<file path="src/rtl/gpio_access_arbiter.sv">
// GPIO pin-bank owner: round-robin arbitration between requesters with serialised
// masked read-modify-write of the output-data and active-low output-enable registers.
module gpio_access_arbiter #(
    parameter int unsigned GPIO_DATA_WIDTH = 16,
    parameter int unsigned NUM_REQ         = 2
) (
    input  logic                               pclk,
    input  logic                               p_reset,
    input  logic [NUM_REQ-1:0]                 req,
    input  logic [2*NUM_REQ-1:0]               op,
    input  logic [NUM_REQ*GPIO_DATA_WIDTH-1:0] wdata,
    input  logic [NUM_REQ*GPIO_DATA_WIDTH-1:0] wmask,
    output logic [NUM_REQ-1:0]                 ack,
    output logic [GPIO_DATA_WIDTH-1:0]         rdata,
    output logic                               err,
    output logic [2:0]                         gnt_idx,
    input  logic [GPIO_DATA_WIDTH-1:0]         gpio_pin_in,
    output logic [GPIO_DATA_WIDTH-1:0]         gpio_pin_out,
    output logic [GPIO_DATA_WIDTH-1:0]         n_gpio_pin_oe
);

    localparam int unsigned W    = GPIO_DATA_WIDTH;
    localparam int          NReq = int'(NUM_REQ);

    typedef enum logic [1:0] {
        StIdle,
        StExec,
        StDone
    } state_e;

    state_e               state_q;
    logic [2:0]           ptr_q;
    logic [2:0]           gnt_q;
    logic [1:0]           op_q;
    logic [W-1:0]         wdata_q;
    logic [W-1:0]         wmask_q;
    logic [W-1:0]         out_q;
    logic [W-1:0]         noe_q;
    logic [W-1:0]         sync1_q;
    logic [W-1:0]         sync2_q;
    logic [NUM_REQ-1:0]   ack_q;
    logic                 err_q;
    logic [W-1:0]         rdata_q;

    logic [2:0]           win_idx;
    int                   win_dist;
    logic [1:0]           sel_op;
    logic [W-1:0]         sel_wdata;
    logic [W-1:0]         sel_wmask;

    logic [W-1:0]         out_d;
    logic [W-1:0]         noe_d;
    logic [W-1:0]         rdata_d;
    logic                 err_d;
    logic [2:0]           ptr_d;

    // Winner is the requester at the smallest rotational distance from the pointer.
    always_comb begin
        win_idx  = '0;
        win_dist = NReq;
        for (int i = 0; i < NReq; i++) begin
            if (req[i] && (((i + NReq - int'(ptr_q)) % NReq) < win_dist)) begin
                win_dist = (i + NReq - int'(ptr_q)) % NReq;
                win_idx  = 3'(i);
            end
        end
    end

    always_comb begin
        sel_op    = '0;
        sel_wdata = '0;
        sel_wmask = '0;
        for (int i = 0; i < NReq; i++) begin
            if (win_idx == 3'(i)) begin
                sel_op    = op[2*i +: 2];
                sel_wdata = wdata[i*W +: W];
                sel_wmask = wmask[i*W +: W];
            end
        end
    end

    always_comb begin
        out_d   = out_q;
        noe_d   = noe_q;
        rdata_d = '0;
        err_d   = 1'b0;
        unique case (op_q)
            2'b00: rdata_d = sync2_q;
            2'b01: begin
                out_d   = (out_q & ~wmask_q) | (wdata_q & wmask_q);
                rdata_d = out_d;
            end
            2'b10: begin
                noe_d   = (noe_q & ~wmask_q) | (~wdata_q & wmask_q);
                rdata_d = ~noe_d;
            end
            2'b11: err_d = 1'b1;
        endcase
        ptr_d = (gnt_q == 3'(NUM_REQ - 1)) ? 3'd0 : gnt_q + 3'd1;
    end

    always_ff @(posedge pclk) begin
        if (p_reset) begin
            state_q <= StIdle;
            ptr_q   <= '0;
            gnt_q   <= '0;
            op_q    <= '0;
            wdata_q <= '0;
            wmask_q <= '0;
            out_q   <= '0;
            noe_q   <= '1;
            sync1_q <= '0;
            sync2_q <= '0;
            ack_q   <= '0;
            err_q   <= 1'b0;
            rdata_q <= '0;
        end else begin
            sync1_q <= gpio_pin_in;
            sync2_q <= sync1_q;
            ack_q   <= '0;
            err_q   <= 1'b0;
            rdata_q <= '0;
            case (state_q)
                StIdle: begin
                    if (|req) begin
                        gnt_q   <= win_idx;
                        op_q    <= sel_op;
                        wdata_q <= sel_wdata;
                        wmask_q <= sel_wmask;
                        state_q <= StExec;
                    end
                end
                StExec: begin
                    out_q   <= out_d;
                    noe_q   <= noe_d;
                    rdata_q <= rdata_d;
                    err_q   <= err_d;
                    for (int i = 0; i < NReq; i++) begin
                        ack_q[i] <= (gnt_q == 3'(i));
                    end
                    ptr_q   <= ptr_d;
                    state_q <= StDone;
                end
                StDone:  state_q <= StIdle;
                default: state_q <= StIdle;
            endcase
        end
    end

    assign ack           = ack_q;
    assign rdata         = rdata_q;
    assign err           = err_q;
    assign gnt_idx       = gnt_q;
    assign gpio_pin_out  = out_q;
    assign n_gpio_pin_oe = noe_q;

endmodule

</file>
<file path="config.mk">
export PLATFORM = ihp-sg13g2
export DESIGN_NAME = gpio_access_arbiter
export DESIGN_NICKNAME = d
export VERILOG_FILES = /design/src/rtl/gpio_access_arbiter.sv
export SDC_FILE = /design/constraint.sdc
export NUM_CORES = 1
export LEC_CHECK = 0
export ABC_AREA = 1
export BUFFER_PORTS_ARGS = -buffer_cell sg13g2_buf_4
export CAP_MARGIN = 20
export CORE_MARGIN = 20
export CORE_UTILIZATION = 59
export CTS_CLUSTER_SIZE = 5
export DETAILED_ROUTE_END_ITERATION = 7
export GPL_TIMING_DRIVEN = 0
export PLACE_DENSITY_LB_ADDON = 0.12
export SLEW_MARGIN = 20
export SYNTH_ARGS = -nofsm -noshare
export SYNTH_HDL_FRONTEND = slang
export SYNTH_SLANG_ARGS = --single-unit
</file>
<file path="constraint.sdc">
create_clock -name pclk -period 1.5 [get_ports pclk]
set_input_delay 0.15 -clock pclk [delete_from_list [all_inputs] [get_ports pclk]]
set_output_delay 0.15 -clock pclk [all_outputs]
set_load 0.03 [all_outputs]
</file>
<file path="ihp-sg13g2_excerpts/config.mk">
# Some lines of ihp-sg13g2/config.mk
# A value set with ?= is a default, which the design's own settings replace.
export DONT_USE_CELLS += \
sg13g2_lgcp_1 \
sg13g2_sighold \
sg13g2_slgcp_1 \
sg13g2_dfrbp_2
export IO_PLACER_V ?= Metal2
export IO_PLACER_H ?= Metal3
export CORE_MARGIN ?= 17.5
export PLACE_DENSITY ?= 0.65
export MIN_ROUTING_LAYER    ?= Metal2
export MAX_ROUTING_LAYER    ?= Metal5
</file>
<file path="ihp-sg13g2_excerpts/tech.lef">
# Some lines of ihp-sg13g2/lef/sg13g2_tech.lef
LAYER Metal2
  TYPE ROUTING ;
  DIRECTION VERTICAL ;
  PITCH 0.48 ;
  WIDTH 0.20 ;
END Metal2
LAYER Metal3
  TYPE ROUTING ;
  DIRECTION HORIZONTAL ;
  PITCH 0.42 ;
  WIDTH 0.20 ;
END Metal3
LAYER Metal4
  TYPE ROUTING ;
  DIRECTION VERTICAL ;
  PITCH 0.48 ;
  WIDTH 0.20 ;
END Metal4
LAYER Metal5
  TYPE ROUTING ;
  DIRECTION HORIZONTAL ;
  PITCH 0.42 ;
  WIDTH 0.20 ;
END Metal5
# Some lines of ihp-sg13g2/lef/sg13g2_stdcell.lef
SITE CoreSite
  CLASS CORE ;
  SIZE 0.48 BY 3.78 ;
END CoreSite
</file>
<file path="ihp-sg13g2_excerpts/setRC.tcl">
# Some lines of ihp-sg13g2/setRC.tcl
# kohm/um and pF/um, for estimates until the routed wires are extracted.
set_layer_rc -layer Metal2 -resistance 2.53519E-03 -capacitance 1.69121E-04
set_layer_rc -layer Metal3 -resistance 1.54329E-03 -capacitance 1.82832E-04
set_layer_rc -layer Metal4 -resistance 6.31424E-04 -capacitance 1.66454E-04
set_layer_rc -layer Metal5 -resistance 6.84051E-04 -capacitance 8.57431E-05
set_wire_rc -signal -resistance 2.07259E-03 -capacitance 1.73072E-04
set_wire_rc -clock -resistance 2.48603E-03 -capacitance 1.44812E-04
</file>
<file path="ihp-sg13g2_excerpts/cells.lib">
/* Excerpt of the cell library that the flow read, with its values unchanged. It holds, for a
   selection of cell families, the type with the most total area after synthesis of run 1. Some
   cells of the worst setup path after layout of run 1 are included. Some of that path's arcs have
   their delay table, with only the index points near the path's slews and loads. Further tables are
   examples, with their first few index points only. Other cells, attributes and tables are omitted.
   */
/* ihp-sg13g2/lib/sg13g2_stdcell_typ_1p20V_25C.lib */
library (sg13g2_stdcell_typ_1p20V_25C) {
  delay_model : table_lookup;
  capacitive_load_unit (1,pf);
  leakage_power_unit : "1pW";
  time_unit : "1ns";
  voltage_unit : "1V";
  nom_temperature : 25;
  nom_voltage : 1.2;
  operating_conditions (sg13g2_stdcell_typ_1p20V_25C) {
    process : 1;
    temperature : 25;
    voltage : 1.2;
  }
  power_lut_template (POWER_7x7ds1) {
    variable_1 : input_transition_time;
    variable_2 : total_output_net_capacitance;
  }
  lu_table_template (TIMING_DELAY_7x7ds1) {
    variable_1 : input_net_transition;
    variable_2 : total_output_net_capacitance;
  }
  power_lut_template (passive_POWER_7x1ds1) {
    variable_1 : input_transition_time;
  }
  cell (sg13g2_buf_4) {
    area : 14.5152;
    pin (X) {
      direction : "output";
      function : "A";
      timing () {
        related_pin : "A";
        timing_sense : positive_unate;
        timing_type : combinational;
        cell_rise (TIMING_DELAY_7x7ds1) {
          index_1 ("0.0966, 0.174");
          index_2 ("0.001, 0.0936, 0.156");
          values ( \
            "0.112562, 0.189354, 0.233147", \
            "0.142069, 0.221334, 0.264958" \
          );
        }
      }
    }
    pin (A) {
      direction : "input";
      capacitance : 0.00370215;
    }
  }
  cell (sg13g2_dfrbpq_1) {
    area : 48.9888;
    cell_leakage_power : 510.516;
    pin (Q) {
      direction : "output";
      function : "IQ";
      timing () {
        related_pin : "CLK";
        timing_sense : non_unate;
        timing_type : rising_edge;
        cell_fall (TIMING_DELAY_7x7ds1) {
          index_1 ("0.0186, 0.0966");
          index_2 ("0.0234, 0.039");
          values ( \
            "0.209118, 0.243731", \
            "0.246853, 0.281603" \
          );
        }
      }
    }
    pin (CLK) {
      direction : "input";
      capacitance : 0.00276968;
      internal_power () {
        rise_power (passive_POWER_7x1ds1) {
          index_1 ("0.0186, 0.0966, 0.174");
          values ( \
            "0.0110468, 0.0106605, 0.0106869" \
          );
        }
      }
    }
    pin (D) {
      direction : "input";
      capacitance : 0.00141962;
    }
    pin (RESET_B) {
      direction : "input";
      capacitance : 0.00508666;
    }
    ff (IQ,IQN) {
      clear : "RESET_B'";
      clocked_on : "CLK";
      next_state : "D";
    }
  }
  cell (sg13g2_inv_2) {
    area : 7.2576;
    pin (Y) {
      direction : "output";
      function : "!(A)";
      timing () {
        related_pin : "A";
        timing_sense : negative_unate;
        timing_type : combinational;
        cell_rise (TIMING_DELAY_7x7ds1) {
          index_1 ("0.0186, 0.0966, 0.174, 0.3294");
          index_2 ("0.001, 0.0468");
          values ( \
            "0.0178818, 0.0843021", \
            "0.0336635, 0.126716", \
            "0.0413265, 0.160105", \
            "0.0504743, 0.212087" \
          );
        }
      }
    }
    pin (A) {
      direction : "input";
      capacitance : 0.00567488;
    }
  }
  cell (sg13g2_nand2_1) {
    area : 7.2576;
    cell_leakage_power : 81.2456;
    pin (Y) {
      direction : "output";
      function : "!(A*B)";
      internal_power () {
        related_pin : "B";
        rise_power (POWER_7x7ds1) {
          index_1 ("0.0186, 0.0966, 0.174");
          index_2 ("0.001, 0.0234");
          values ( \
            "0.00191815, 0.00206323", \
            "0.00176814, 0.00192937", \
            "0.00188254, 0.00186873" \
          );
        }
      }
    }
    pin (A) {
      direction : "input";
      capacitance : 0.00288593;
    }
    pin (B) {
      direction : "input";
      capacitance : 0.00297812;
    }
  }
  cell (sg13g2_nand2_2) {
    area : 10.8864;
    pin (Y) {
      direction : "output";
      function : "!(A*B)";
      timing () {
        related_pin : "A";
        timing_sense : negative_unate;
        timing_type : combinational;
        cell_fall (TIMING_DELAY_7x7ds1) {
          index_1 ("0.0186, 0.0966");
          index_2 ("0.001, 0.0468, 0.078");
          values ( \
            "0.027759, 0.128487, 0.194985", \
            "0.0486642, 0.169885, 0.237191" \
          );
        }
      }
    }
    pin (A) {
      direction : "input";
      capacitance : 0.00559162;
    }
    pin (B) {
      direction : "input";
      capacitance : 0.00571313;
    }
  }
  cell (sg13g2_nand3_1) {
    area : 9.072;
    pin (Y) {
      direction : "output";
      function : "!(A*B*C)";
      timing () {
        related_pin : "B";
        timing_sense : negative_unate;
        timing_type : combinational;
        cell_rise (TIMING_DELAY_7x7ds1) {
          index_1 ("0.0186, 0.0966");
          index_2 ("0.001, 0.0234");
          values ( \
            "0.0295372, 0.0930953", \
            "0.057047, 0.136423" \
          );
        }
      }
    }
    pin (A) {
      direction : "input";
      capacitance : 0.00287977;
    }
    pin (B) {
      direction : "input";
      capacitance : 0.00300949;
    }
    pin (C) {
      direction : "input";
      capacitance : 0.00297917;
    }
  }
  cell (sg13g2_nor2_1) {
    area : 7.2576;
    cell_leakage_power : 82.9235;
    pin (Y) {
      direction : "output";
      function : "!(A+B)";
      timing () {
        related_pin : "A";
        timing_sense : negative_unate;
        timing_type : combinational;
        cell_rise (TIMING_DELAY_7x7ds1) {
          index_1 ("0.0186, 0.0966, 0.174");
          index_2 ("0.001, 0.0234");
          values ( \
            "0.0419479, 0.172917", \
            "0.0656106, 0.20404", \
            "0.078468, 0.231196" \
          );
        }
      }
    }
    pin (A) {
      direction : "input";
      capacitance : 0.00304068;
    }
    pin (B) {
      direction : "input";
      capacitance : 0.00291906;
    }
  }
}
</file>
======== Use of the excerpt's cells after synthesis of run 1 ========
cells by type
  cell type         count  area (um^2)
  dfrbpq_1          121    5927.6
  nand2_1           293    2126.5
  nor2_1            94     682.2
  nand3_1           17     154.2
  buf_4             3      43.5
  nand2_2           3      32.7
  inv_2             3      21.8
  other types (15)  225    2052.1
  all cells         759    11040.6

======== Worst setup path after layout of run 1, arc by arc ========
Loads are pin plus wire capacitance. Wire resistance can move a delay away from a plain table lookup.
start of the path
  path kind ............................... reg2reg
  launch clock arrival .................... 0.4203 ns
arcs
  cell type  pins      edge in and out  input wire delay (ns)  input transition (ns)  fanout  output load (pF)  cell delay (ns)  arrival at the output (ns)
  dfrbpq_1   CLK to Q  rise to fall     0.0000                 0.0398                 4       0.0326            0.2394           0.6597
  inv_2      A to Y    fall to rise     0.0003                 0.1051                 4       0.0265            0.0877           0.7477
  nand2_2    A to Y    rise to fall     0.0002                 0.0749                 5       0.0264            0.1067           0.8546
  nor2_1     A to Y    fall to rise     0.0002                 0.0952                 2       0.0098            0.1195           0.9742
  buf_2      A to X    rise to rise     0.0001                 0.1087                 3       0.0177            0.1231           1.0974
  buf_2      A to X    rise to rise     0.0002                 0.0487                 8       0.0563            0.1538           1.2514
  buf_4      A to X    rise to rise     0.0012                 0.1213                 3       0.0214            0.1390           1.3916
  buf_2      A to X    rise to rise     0.0004                 0.0414                 8       0.0452            0.1341           1.5261
  nand2_1    B to Y    rise to fall     0.0013                 0.1008                 1       0.0075            0.0914           1.6188
  nand3_1    B to Y    fall to rise     0.0001                 0.0721                 1       0.0026            0.0538           1.6726
end of the path
  data arrival time ....................... 1.6727 ns
  data required time ...................... 1.7934 ns
  path slack .............................. 0.1207 ns

==> impl_metrics.csv, run 1 <==
group,metric,value,unit
clock_tree,clk_pin_slew_worst_paths,0.04,ns
yosys,ys_seq_elements,121,
timing,fin_setup_tns,0,ns
critical_path,endpoint_kind,"register",
yosys,syn_inst,759,
timing,finalMaxSlewViolations,0,
pwr,netSwitchingPower,1700,uW
timing,hold_viol_final,0,
critical_path,path_buf_inv,5,
critical_path,cp.required,1.79,ns
pwr,p_sw_share,20.4,%
pwr,comb_power_share,13.5,%
grt,overflow,0,
clock_tree,clockRootBuffer,"buf_4",
drt,ant_nets,0,
timing,setup_viol,0,
critical_path,path_class,"register to register",
cells_and_area,final_common_cell,"nand2_1",
critical_path,crit_chain,"inv_2, nand2_2, nor2_1, buf_2, buf_2, buf_4, buf_2, nand2_1, nand3_1",
pwr,total_leakage_power,0.268,uW
timing,rsz0062_at_grt,"no",
cells_and_area,n_antenna_cell,0,
drt,drc,0,
clock_tree,clockBufferDepth,3,
timing,period_minus_slack,1.38,ns
worst_hold_path,hold_path_class,"input pin to register",
clock_tree,cts.sinks,121,
timing,fanout_violations,1,
timing,maxSlewHeadroom,86.7,%
cells_and_area,fillers,579,
die,io-pin-count,142,
yosys,avgSynthCellArea,14.5,um^2
drt,dr.pass1.iters,5,
drt,wl_per_cell,25.6,um
critical_path,slowest_delay,0.24,ns
clock_tree,htreeDepth,5,
timing,fin_skew,0.0161,ns
drt,routed_wl,30.0,mm
timing,tightest_slew,0.333,ns
die,rows,35,
grt,grt_start_max_net_pins,17,
pwr,ir_drop,9.05,mV
die,core_area,18000,um^2
timing,holdWs,0.00981,ns
drt,post_drt_via_cell_ratio,5.28,
yosys,yosys_warnings,1,
critical_path,cp_slowest_cell,"dfrbpq_1",
drt,drt_iter0_markers,460,
grt,antenna_found_initial,0,
cells_and_area,mostFrequentLayoutCells,"nand2_1 (293), buf_4 (175), dfrbpq_1 (121), tiehi (121), nor2_1 (94)",
run_status,violations,"fanout limit",
cells_and_area,final_nets,1256,
critical_path,cp.arrival,1.67,ns
pwr,pwr_density_cell,517,nW/um^2
pwr,intPower,6650,uW
timing,fin_crit_sh,92.0,%
drt,dr_wl_metal3,11.4,mm
cells_and_area,seq_area,5930,um^2
flow_run,max-cap-violations,0,
cells_and_area,area_growth,46.1,%
critical_path,crit_path_frequent_cell,"buf_2",
die,die-height,177,um
clock_tree,clkLatencyLatePin,0.42,ns
die,tap_cells,0,
critical_path,critical-path-top-delay-family,"buffers and inverters",
die,die-area,31300,um^2
cells_and_area,multiInputGateArea,4510,um^2
yosys,synth_area,11000,um^2
grt,gr-usage-all-layers,12.6,%
cells_and_area,layout-drive-gt1-share,21.5,%
cells_and_area,final_util,89.5,%
grt,grt_pass1_wl,43.8,mm
die,dieWidth,177,um
grt,grt_pass1_vias,5960,
critical_path,worst-path-max-fanout,8,
drt,metal4_length,2.72,mm
place,detailed_place_hpwl,20.3,mm
pwr,p_clk_share,31.0,%
clock_tree,cts_buffers,49,
place,gp_congestion,0.546,
die,initial_core_util,61.2,%
run_status,outcome,"finished, violations left",
critical_path,critPathLaunchType,"register",
yosys,seq_area_frac_synth,53.7,%
place,portBuffers,138,
drt,drt-metal2-wl,15.9,mm
yosys,netlist-cell-type-count,22,
pwr,seq_power_share,55.5,%
pwr,p_total,8350,uW
drt,vias,6195,
clock_tree,cts_tree,"done",
timing,max_freq,0.725,GHz
-- registers in the layout (all words and copies together), names as in the netlist --
signal and cells:
rdata 16, op_q 2, sync1_q 16, gnt_idx 1, gpio_pin_out 16, sync2_q 16
state_q 2, err 1, wmask_q 16, wdata_q 16, n_gpio_pin_oe 16, ptr_q 1
ack 2
-- power by group through the flow --
stage	Clock, uW	Combinational, uW	Sequential, uW
after floorplan	0	535	4680
after global placement	0	899	4660
after detailed placement	0	951	4670
after CTS	2570	1050	4630
after global routing	2750	1230	4640
final	2590	1130	4630
-- per-layer routing --
layer / global-route usage (%) / part of all wire (%)
Metal3: 17.1 / 38
Metal4: 1.11 / 9.1
Metal2: 34.4 / 53
Metal5: 0 / 0.037
-- cell usage after synthesis (all sizes together) --
master | count | share of area, %
nand2 | 296 | 20
nor2 | 116 | 8.3
nand2b | 14 | 1.2
a21oi | 5 | 0.46
inv | 37 | 2.0
tielo | 1 | 0.066
o21ai | 20 | 1.6
tiehi | 1 | 0.066
dfrbpq | 121 | 54
nor2b | 75 | 6.2
nor3 | 18 | 2.1
buf | 38 | 3.3
nand3 | 17 | 1.4
-- layout make-up --
cell class / count / share of cell area (%)
Clock buffer: 49 / 5.31
Tie cell: 123 / 5.53
Timing Repair Buffer: 237 / 20.6
Clock inverter: 7 / 0.236
Sequential cell: 121 / 36.7
Inverter: 37 / 1.36
Buffer: 38 / 2.28
Multi-Input combinational cell: 561 / 28.0
-- repair_timing --
action / CTS / global route
gates resized for setup: 0 / 6
setup buffers: 0 / 2
setup endpoints to repair: 0 / 26
hold endpoints to repair: 39 / 6
hold buffers: 55 / 9
-- cell families after synthesis --
kind of cell	synth area share (%)
and+or+nand+nor	38.8
other	0.131
DFF	53.7
buffers and inverters	5.32
AOI/OAI and AO/OA	2.10
-- final timing paths --
path	startpoint	end	slack, ns	depth (start not counted)
setup / recovery	op_q[0]$_SDFFE_PP0P_	n_gpio_pin_oe[7]$_SDFFE_PP1P_	0.12	9
hold / removal	wmask[7]	wmask_q[7]$_SDFFE_PP0P_	0.01	4
setup reg to reg	op_q[0]$_SDFFE_PP0P_	n_gpio_pin_oe[7]$_SDFFE_PP1P_	0.12	9
hold reg to reg	sync1_q[2]$_SDFF_PP0_	sync2_q[2]$_SDFF_PP0_	0.26	1
-- worst min-delay path, stage by stage --
cell and delay, ns:
buf_4 0.06, nand2_1 0.03, nor2b_1 0.11, nor2_1 0.04
-- stage by stage --
| stage | instance area (um^2) | std cells | setup WS, ns |
|---|---|---|---|
| after global placement | 13900 | 1018 | 0.331 |
| final | 16100 | 1173 | 0.121 |
| after detailed placement | 14200 | 1051 | 0.0279 |
| after floorplan | 11900 | 880 | 0.570 |
| after global routing | 16100 | 1173 | 0.00674 |
| after CTS | 16000 | 1162 | 0.0128 |
(Power assumes the default switching activity.)
==> inputs of run 2 (changes only) <==
Settings changed: CORE_ASPECT_RATIO from default to 0.9.
==> impl_metrics.csv, run 2 (same netlist as run 1, synthesis figures left out) <==
group,metric,value,unit
run_status,outcome,"finished, violations left",
run_status,violations,"fanout limit",
cells_and_area,postLayoutCellArea,16000,um^2
drt,dr_wl_metal3,12.0,mm
pwr,seq_power_share,45.4,%
flow_run,max-cap-violations,0,
grt,antenna_found_initial,0,
pwr,comb_power_share,10.6,%
critical_path,endpoint_kind,"register",
die,initial_core_util,61.5,%
drt,drt-metal2-wl,16.5,mm
cells_and_area,seq_area,5930,um^2
grt,grt_pass1_vias,6265,
critical_path,path_class,"register to register",
timing,hold_viol_final,0,
grt,grt_pass1_wl,48.8,mm
drt,vias,6437,
clock_tree,clk_pin_slew_worst_paths,0.03,ns
cells_and_area,mostFrequentLayoutCells,"nand2_1 (293), buf_4 (142), dfrbpq_1 (121), tiehi (121), nor2_1 (94)",
worst_hold_path,hold_path_class,"input pin to register",
grt,overflow,0,
timing,fin_setup_tns,0,ns
timing,max_freq,0.713,GHz
place,dp_cells,1051,
drt,routed_wl,33.0,mm
drt,drt_iter0_markers,482,
worst_hold_path,min-delay-start,"p_reset",
place,postPlaceCellArea,14200,um^2
critical_path,cp.arrival,1.64,ns
critical_path,critPathLaunchType,"register",
timing,fanout_violations,1,
pwr,p_clk_share,44.0,%
cells_and_area,fillers,544,
timing,maxSlewHeadroom,87.4,%
place,gp_congestion,0.543,
timing,finalMaxSlewViolations,0,
drt,metal4_length,4.36,mm
drt,dr.pass1.iters,5,
cells_and_area,instances_no_fill,1125,
worst_hold_path,holdPathEnd,"sync2_q[15]$_SDFF_PP0_",
clock_tree,cts_buffers,49,
clock_tree,cts.sinks,121,
critical_path,r2r-start,"op_q[0]$_SDFFE_PP0P_",
timing,setup_viol,0,
timing,fin_crit_sh,93.5,%
pwr,p_sw_share,20.3,%
place,portBuffers,138,
critical_path,reg2regPathDepth,9,
timing,tightest_slew,0.316,ns
pwr,p_total,10200,uW
critical_path,r2r-end,"n_gpio_pin_oe[9]$_SDFFE_PP1P_",
timing,fin_skew,0.00658,ns
place,place_ws,0.0301,ns
grt,gr-usage-all-layers,14.3,%
timing,period_minus_slack,1.40,ns
cells_and_area,multiInputGateArea,4510,um^2
pwr,total_leakage_power,0.279,uW
die,dieWidth,184,um
clock_tree,cts_tree,"done",
drt,wl_per_cell,29.3,um
grt,grt_start_max_net_pins,17,
cells_and_area,final_nets,1208,
pwr,intPower,8170,uW
die,die-height,170,um
die,io-pin-count,142,
timing,rsz0062_at_grt,"no",
cells_and_area,n_antenna_cell,0,
drt,post_drt_via_cell_ratio,5.72,
timing,timing.final.ws_setup,0.0978,ns
worst_hold_path,worstHoldPathCells,3,
critical_path,worst-path-max-fanout,8,
pwr,ir_drop,16.2,mV
cells_and_area,area_growth,44.9,%
die,rows,33,
clock_tree,clockBufferDepth,3,
pwr,pwr_density_cell,641,nW/um^2
pwr,netSwitchingPower,2080,uW
drt,ant_nets,0,
clock_tree,clockRootBuffer,"buf_8",
clock_tree,clkLatencyLatePin,0.36,ns
place,detailed_place_hpwl,20.1,mm
cells_and_area,layout-drive-gt1-share,22.2,%
die,core_area,18000,um^2
die,tap_cells,0,
critical_path,reg2reg_setup_slack,0.1,ns
critical_path,cp.required,1.73,ns
drt,drc,0,
clock_tree,htreeDepth,5,
die,die-area,31300,um^2
cells_and_area,final_common_cell,"nand2_1",
## run 2: through the flow
| step | util, % | hold WS (ns) |
|---|---|---|
| 2_1_floorplan | - | 0.240 |
| 3_3_place_gp | 77.5 | 0.248 |
| 3_5_place_dp | 78.8 | 0.248 |
| 4_1_cts | 89.0 | 0.0143 |
| 5_1_grt | 89.0 | 0.0168 |
| 6_report | 89.0 | 0.0198 |
## run 2: how the worst max path moves through the flow
stage | slack (ns) | end | from | cells past startpoint
after CTS | 0.07 | n_gpio_pin_oe[9]$_SDFFE_PP1P_ | op_q[0]$_SDFFE_PP0P_ | 9
after global routing | 0.03 | rdata[10]$_SDFF_PP0_ | state_q[1]$_SDFFE_PP0P_ | 8
after detailed placement | 0.03 | gpio_pin_out[11]$_SDFFE_PP0P_ | op_q[0]$_SDFFE_PP0P_ | 8
after floorplan | 0.57 | gpio_pin_out[10]$_SDFFE_PP0P_ | op_q[0]$_SDFFE_PP0P_ | 7
final | 0.1 | n_gpio_pin_oe[9]$_SDFFE_PP1P_ | op_q[0]$_SDFFE_PP0P_ | 9
after global placement | 0.36 | gpio_pin_out[6]$_SDFFE_PP0P_ | op_q[0]$_SDFFE_PP0P_ | 7
## run 2: timing repair
| action | 4_1_cts | 5_1_grt |
|---|---|---|
| gates resized for setup | 1 | 3 |
| endpoints found under the setup margin | 10 | 18 |
| setup buffers | 2 | 0 |
| gates cloned | 0 | 0 |
| pin swaps | 1 | 0 |
| hold endpoints to repair | 16 | 0 |
| hold buffers | 16 | 0 |
## run 2: power groups by stage
stage | clock network (uW) | logic, uW | registers, uW
floorplan | 0 | 535 | 4680
global placement | 0 | 894 | 4660
detailed placement | 0 | 951 | 4660
CTS | 4460 | 1030 | 4640
global route | 4670 | 1170 | 4660
finish | 4510 | 1090 | 4650
## run 2: metal layers
layer,share of wire (%),GRT usage (%)
Metal4,13,3.02
Metal5,0.15,0
Metal2,50,38.7
Metal3,37,18.2
## run 2: critical path: stages (launching register included)
cell      delay [ns]
dfrbpq_1        0.22
inv_2           0.09
nand2_2         0.11
nor2_1          0.12
buf_2           0.12
buf_2           0.15
buf_4           0.14
buf_2           0.15
nand2_1         0.10
nand3_1         0.07
## run 2: final cells by class
type                            count  share of cell area, %
Timing Repair Buffer              189                   15.8
Clock inverter                      7                  0.238
Clock buffer                       49                   9.40
Tie cell                          123                   5.58
Multi-Input combinational cell    561                   28.2
Inverter                           37                   1.37
Sequential cell                   121                   37.1
Buffer                             38                   2.30
==> inputs of run 3 (changes only) <==
Settings changed: ABC_AREA 1 to default, SKIP_CTS_REPAIR_TIMING from default to 1.
==> impl_metrics.csv, run 3 <==
group,metric,value,unit
clock_tree,cts.sinks,121,
yosys,yosys.area_share.xor_xnor,0,%
timing,finalMaxSlewViolations,0,
yosys,yosysMostFrequentCell,"dfrbpq_1",
timing,tightest_slew,0.270,ns
cells_and_area,final_nets,1092,
clock_tree,htreeDepth,5,
place,postPlaceCellArea,13700,um^2
timing,max_freq,0.630,GHz
critical_path,reg2reg_setup_slack,-0.09,ns
die,dieWidth,181,um
critical_path,r2r-end,"gpio_pin_out[14]$_SDFFE_PP0P_",
yosys,avgSynthCellArea,17.5,um^2
yosys,yosysTopAreaCell,"dfrbpq_1",
grt,gr-usage-all-layers,13.8,%
die,rows,32,
yosys,ys_seq_elements,121,
drt,drc,0,
clock_tree,clockRootBuffer,"buf_8",
yosys,synth_area,10500,um^2
critical_path,path_class,"register to register",
timing,setup_viol,10,
grt,grt_pass1_vias,5735,
yosys,yosys_warnings,1,
cells_and_area,area_growth,53.3,%
critical_path,path_buf_inv,4,
grt,grt_start_max_net_pins,17,
die,tap_cells,0,
clock_tree,clk_pin_slew_worst_paths,0.03,ns
critical_path,critical-path-top-delay-family,"buffers and inverters",
place,gp_congestion,0.556,
yosys,synth_top_flop_cell,"dfrbpq_1",
timing,holdWs,0.0116,ns
clock_tree,cts_buffers,49,
worst_hold_path,hold_path_class,"input pin to register",
cells_and_area,mostFrequentLayoutCells,"buf_4 (143), tiehi (121), dfrbpq_1 (120)",
run_status,outcome,"finished, violations left",
cells_and_area,multiInputGateArea,3640,um^2
yosys,synth_area_leaders,"dfrbpq_1 (56%), a221oi_1 (4.7%), a21oi_1 (4.5%)",
die,die-area,30100,um^2
yosys,synth_top_area_share,56.4,%
drt,routed_wl,39.7,mm
timing,fanout_violations,1,
drt,dr.pass1.iters,5,
yosys,netlist-cell-type-count,23,
cells_and_area,seq_area,5930,um^2
critical_path,critPathLaunchType,"register",
timing,fin_setup_tns,-0.345,ns
critical_path,r2r-start,"state_q[0]$_SDFFE_PP0P_",
yosys,seq_area_frac_synth,56.4,%
cells_and_area,final_common_cell,"buf_4",
yosys,synth_common_cells,"dfrbpq_1 (121), inv_1 (54), a21oi_1 (52), nand2_1 (52), nand3_1 (49)",
grt,antenna_found_initial,0,
worst_hold_path,min-delay-start,"req[1]",
critical_path,critical_path.endpoint,"gpio_pin_out[14]$_SDFFE_PP0P_",
die,io-pin-count,142,
critical_path,cp.arrival,1.81,ns
timing,fin_skew,0.00717,ns
die,core_area,17000,um^2
yosys,synth-compound-area-share,16.2,%
drt,ant_nets,0,
timing,fin_crit_sh,106,%
critical_path,reg2regPathDepth,8,
pwr,total_leakage_power,0.252,uW
critical_path,cp.required,1.73,ns
critical_path,worst-path-stages,8,
drt,post_drt_via_cell_ratio,6.84,
drt,dr_wl_metal3,15.5,mm
clock_tree,cts_tree,"done",
critical_path,crit_path_frequent_cell,"buf_2",
drt,wl_per_cell,39.3,um
grt,overflow,0,
critical_path,cp-startpoint,"state_q[0]$_SDFFE_PP0P_",
yosys,synth_comb_area_leader,"compound AO/OA/AOI/OAI gates",
run_status,violations,"fanout limit, setup timing",
critical_path,crit_chain,"nor2b_2, buf_2, buf_2, buf_8, buf_1, nand3_1, mux2_1, nor2b_1",
drt,metal4_length,5.98,mm
drt,vias,6904,
timing,timing.final.ws_setup,-0.0865,ns
grt,grt_pass1_wl,45.9,mm
pwr,pwr_density_cell,637,nW/um^2
drt,drt-metal2-wl,17.9,mm
cells_and_area,postLayoutCellArea,16100,um^2
clock_tree,clkLatencyLatePin,0.37,ns
die,die-height,167,um
yosys,muxShareOfSynthArea,2.76,%
critical_path,cp_slowest_cell,"buf_1",
die,initial_core_util,62.0,%
critical_path,endpoint_kind,"register",
yosys,syn_inst,601,
cells_and_area,n_antenna_cell,0,
place,portBuffers,138,
critical_path,slowest_delay,0.22,ns
yosys,synth-simple-area-share,15.7,%
timing,hold_viol_final,0,
pwr,ir_drop,10.1,mV
timing,period_minus_slack,1.59,ns
cells_and_area,layout-drive-gt1-share,22.2,%
place,detailed_place_hpwl,22.1,mm
critical_path,worst-path-max-fanout,8,
clock_tree,clockBufferDepth,3,
flow_run,max-cap-violations,0,
drt,drt_iter0_markers,909,
cells_and_area,fillers,295,
timing,maxSlewHeadroom,89.2,%
-- run 3: worst min path at each step --
stage,endpoint,cells past startpoint
2_1_floorplan,sync1_q[0]$_SDFF_PP0_,1
3_3_place_gp,sync2_q[14]$_SDFF_PP0_,1
3_5_place_dp,sync2_q[14]$_SDFF_PP0_,1
4_1_cts,sync1_q[6]$_SDFF_PP0_,2
5_1_grt,gnt_idx[0]$_SDFFE_PP0P_,3
6_report,gnt_idx[0]$_SDFFE_PP0P_,3
-- run 3: layer usage --
metal | up-vias | track usage, % | part of all wire (%)
Metal5 | - | 0 | 0.64
Metal4 | 40 | 1.19 | 15
Metal3 | 779 | 20.2 | 39
Metal2 | 3266 | 35.9 | 45
Metal1 | 2819 | - | -
-- run 3: through the flow --
step	power, uW	setup WS [ns]	utilization [%]	cells
global placement	5340	0.412	79.0	860
detailed placement	5430	-0.264	80.7	899
global route	10400	-0.0889	95.0	1009
floorplan	5050	0.544	-	722
CTS	9910	-0.355	89.8	955
finish	10300	-0.0865	95.0	1009
-- run 3: power breakdown --
group	total [uW]	internal [uW]	switching [uW]
clock network	4590	3170	1420
registers	4590	4510	79.0
logic	1090	449	640
total	10300	8130	2140
-- run 3: final cells by class --
class                   instances  area share, %
plain buffers                  62           3.95
clock inverters                 7          0.236
repair buffers                231           19.7
inverters                      54           1.82
tie cells                     123           5.54
clock buffers                  49           9.33
flip-flops and latches        121           36.8
multi-input cells             362           22.6
-- run 3: logic make-up after synthesis --
group           after synthesis
simple gates                195
compound gates              151
flops                       121
buf+inv                     116
mux                          16
other cells                   2
-- run 3: worst register-to-register path: stages (launching register included) --
cell      delay (ns)
dfrbpq_1        0.20
nor2b_2         0.14
buf_2           0.12
buf_2           0.17
buf_8           0.11
buf_1           0.22
nand3_1         0.19
mux2_1          0.18
nor2b_1         0.12
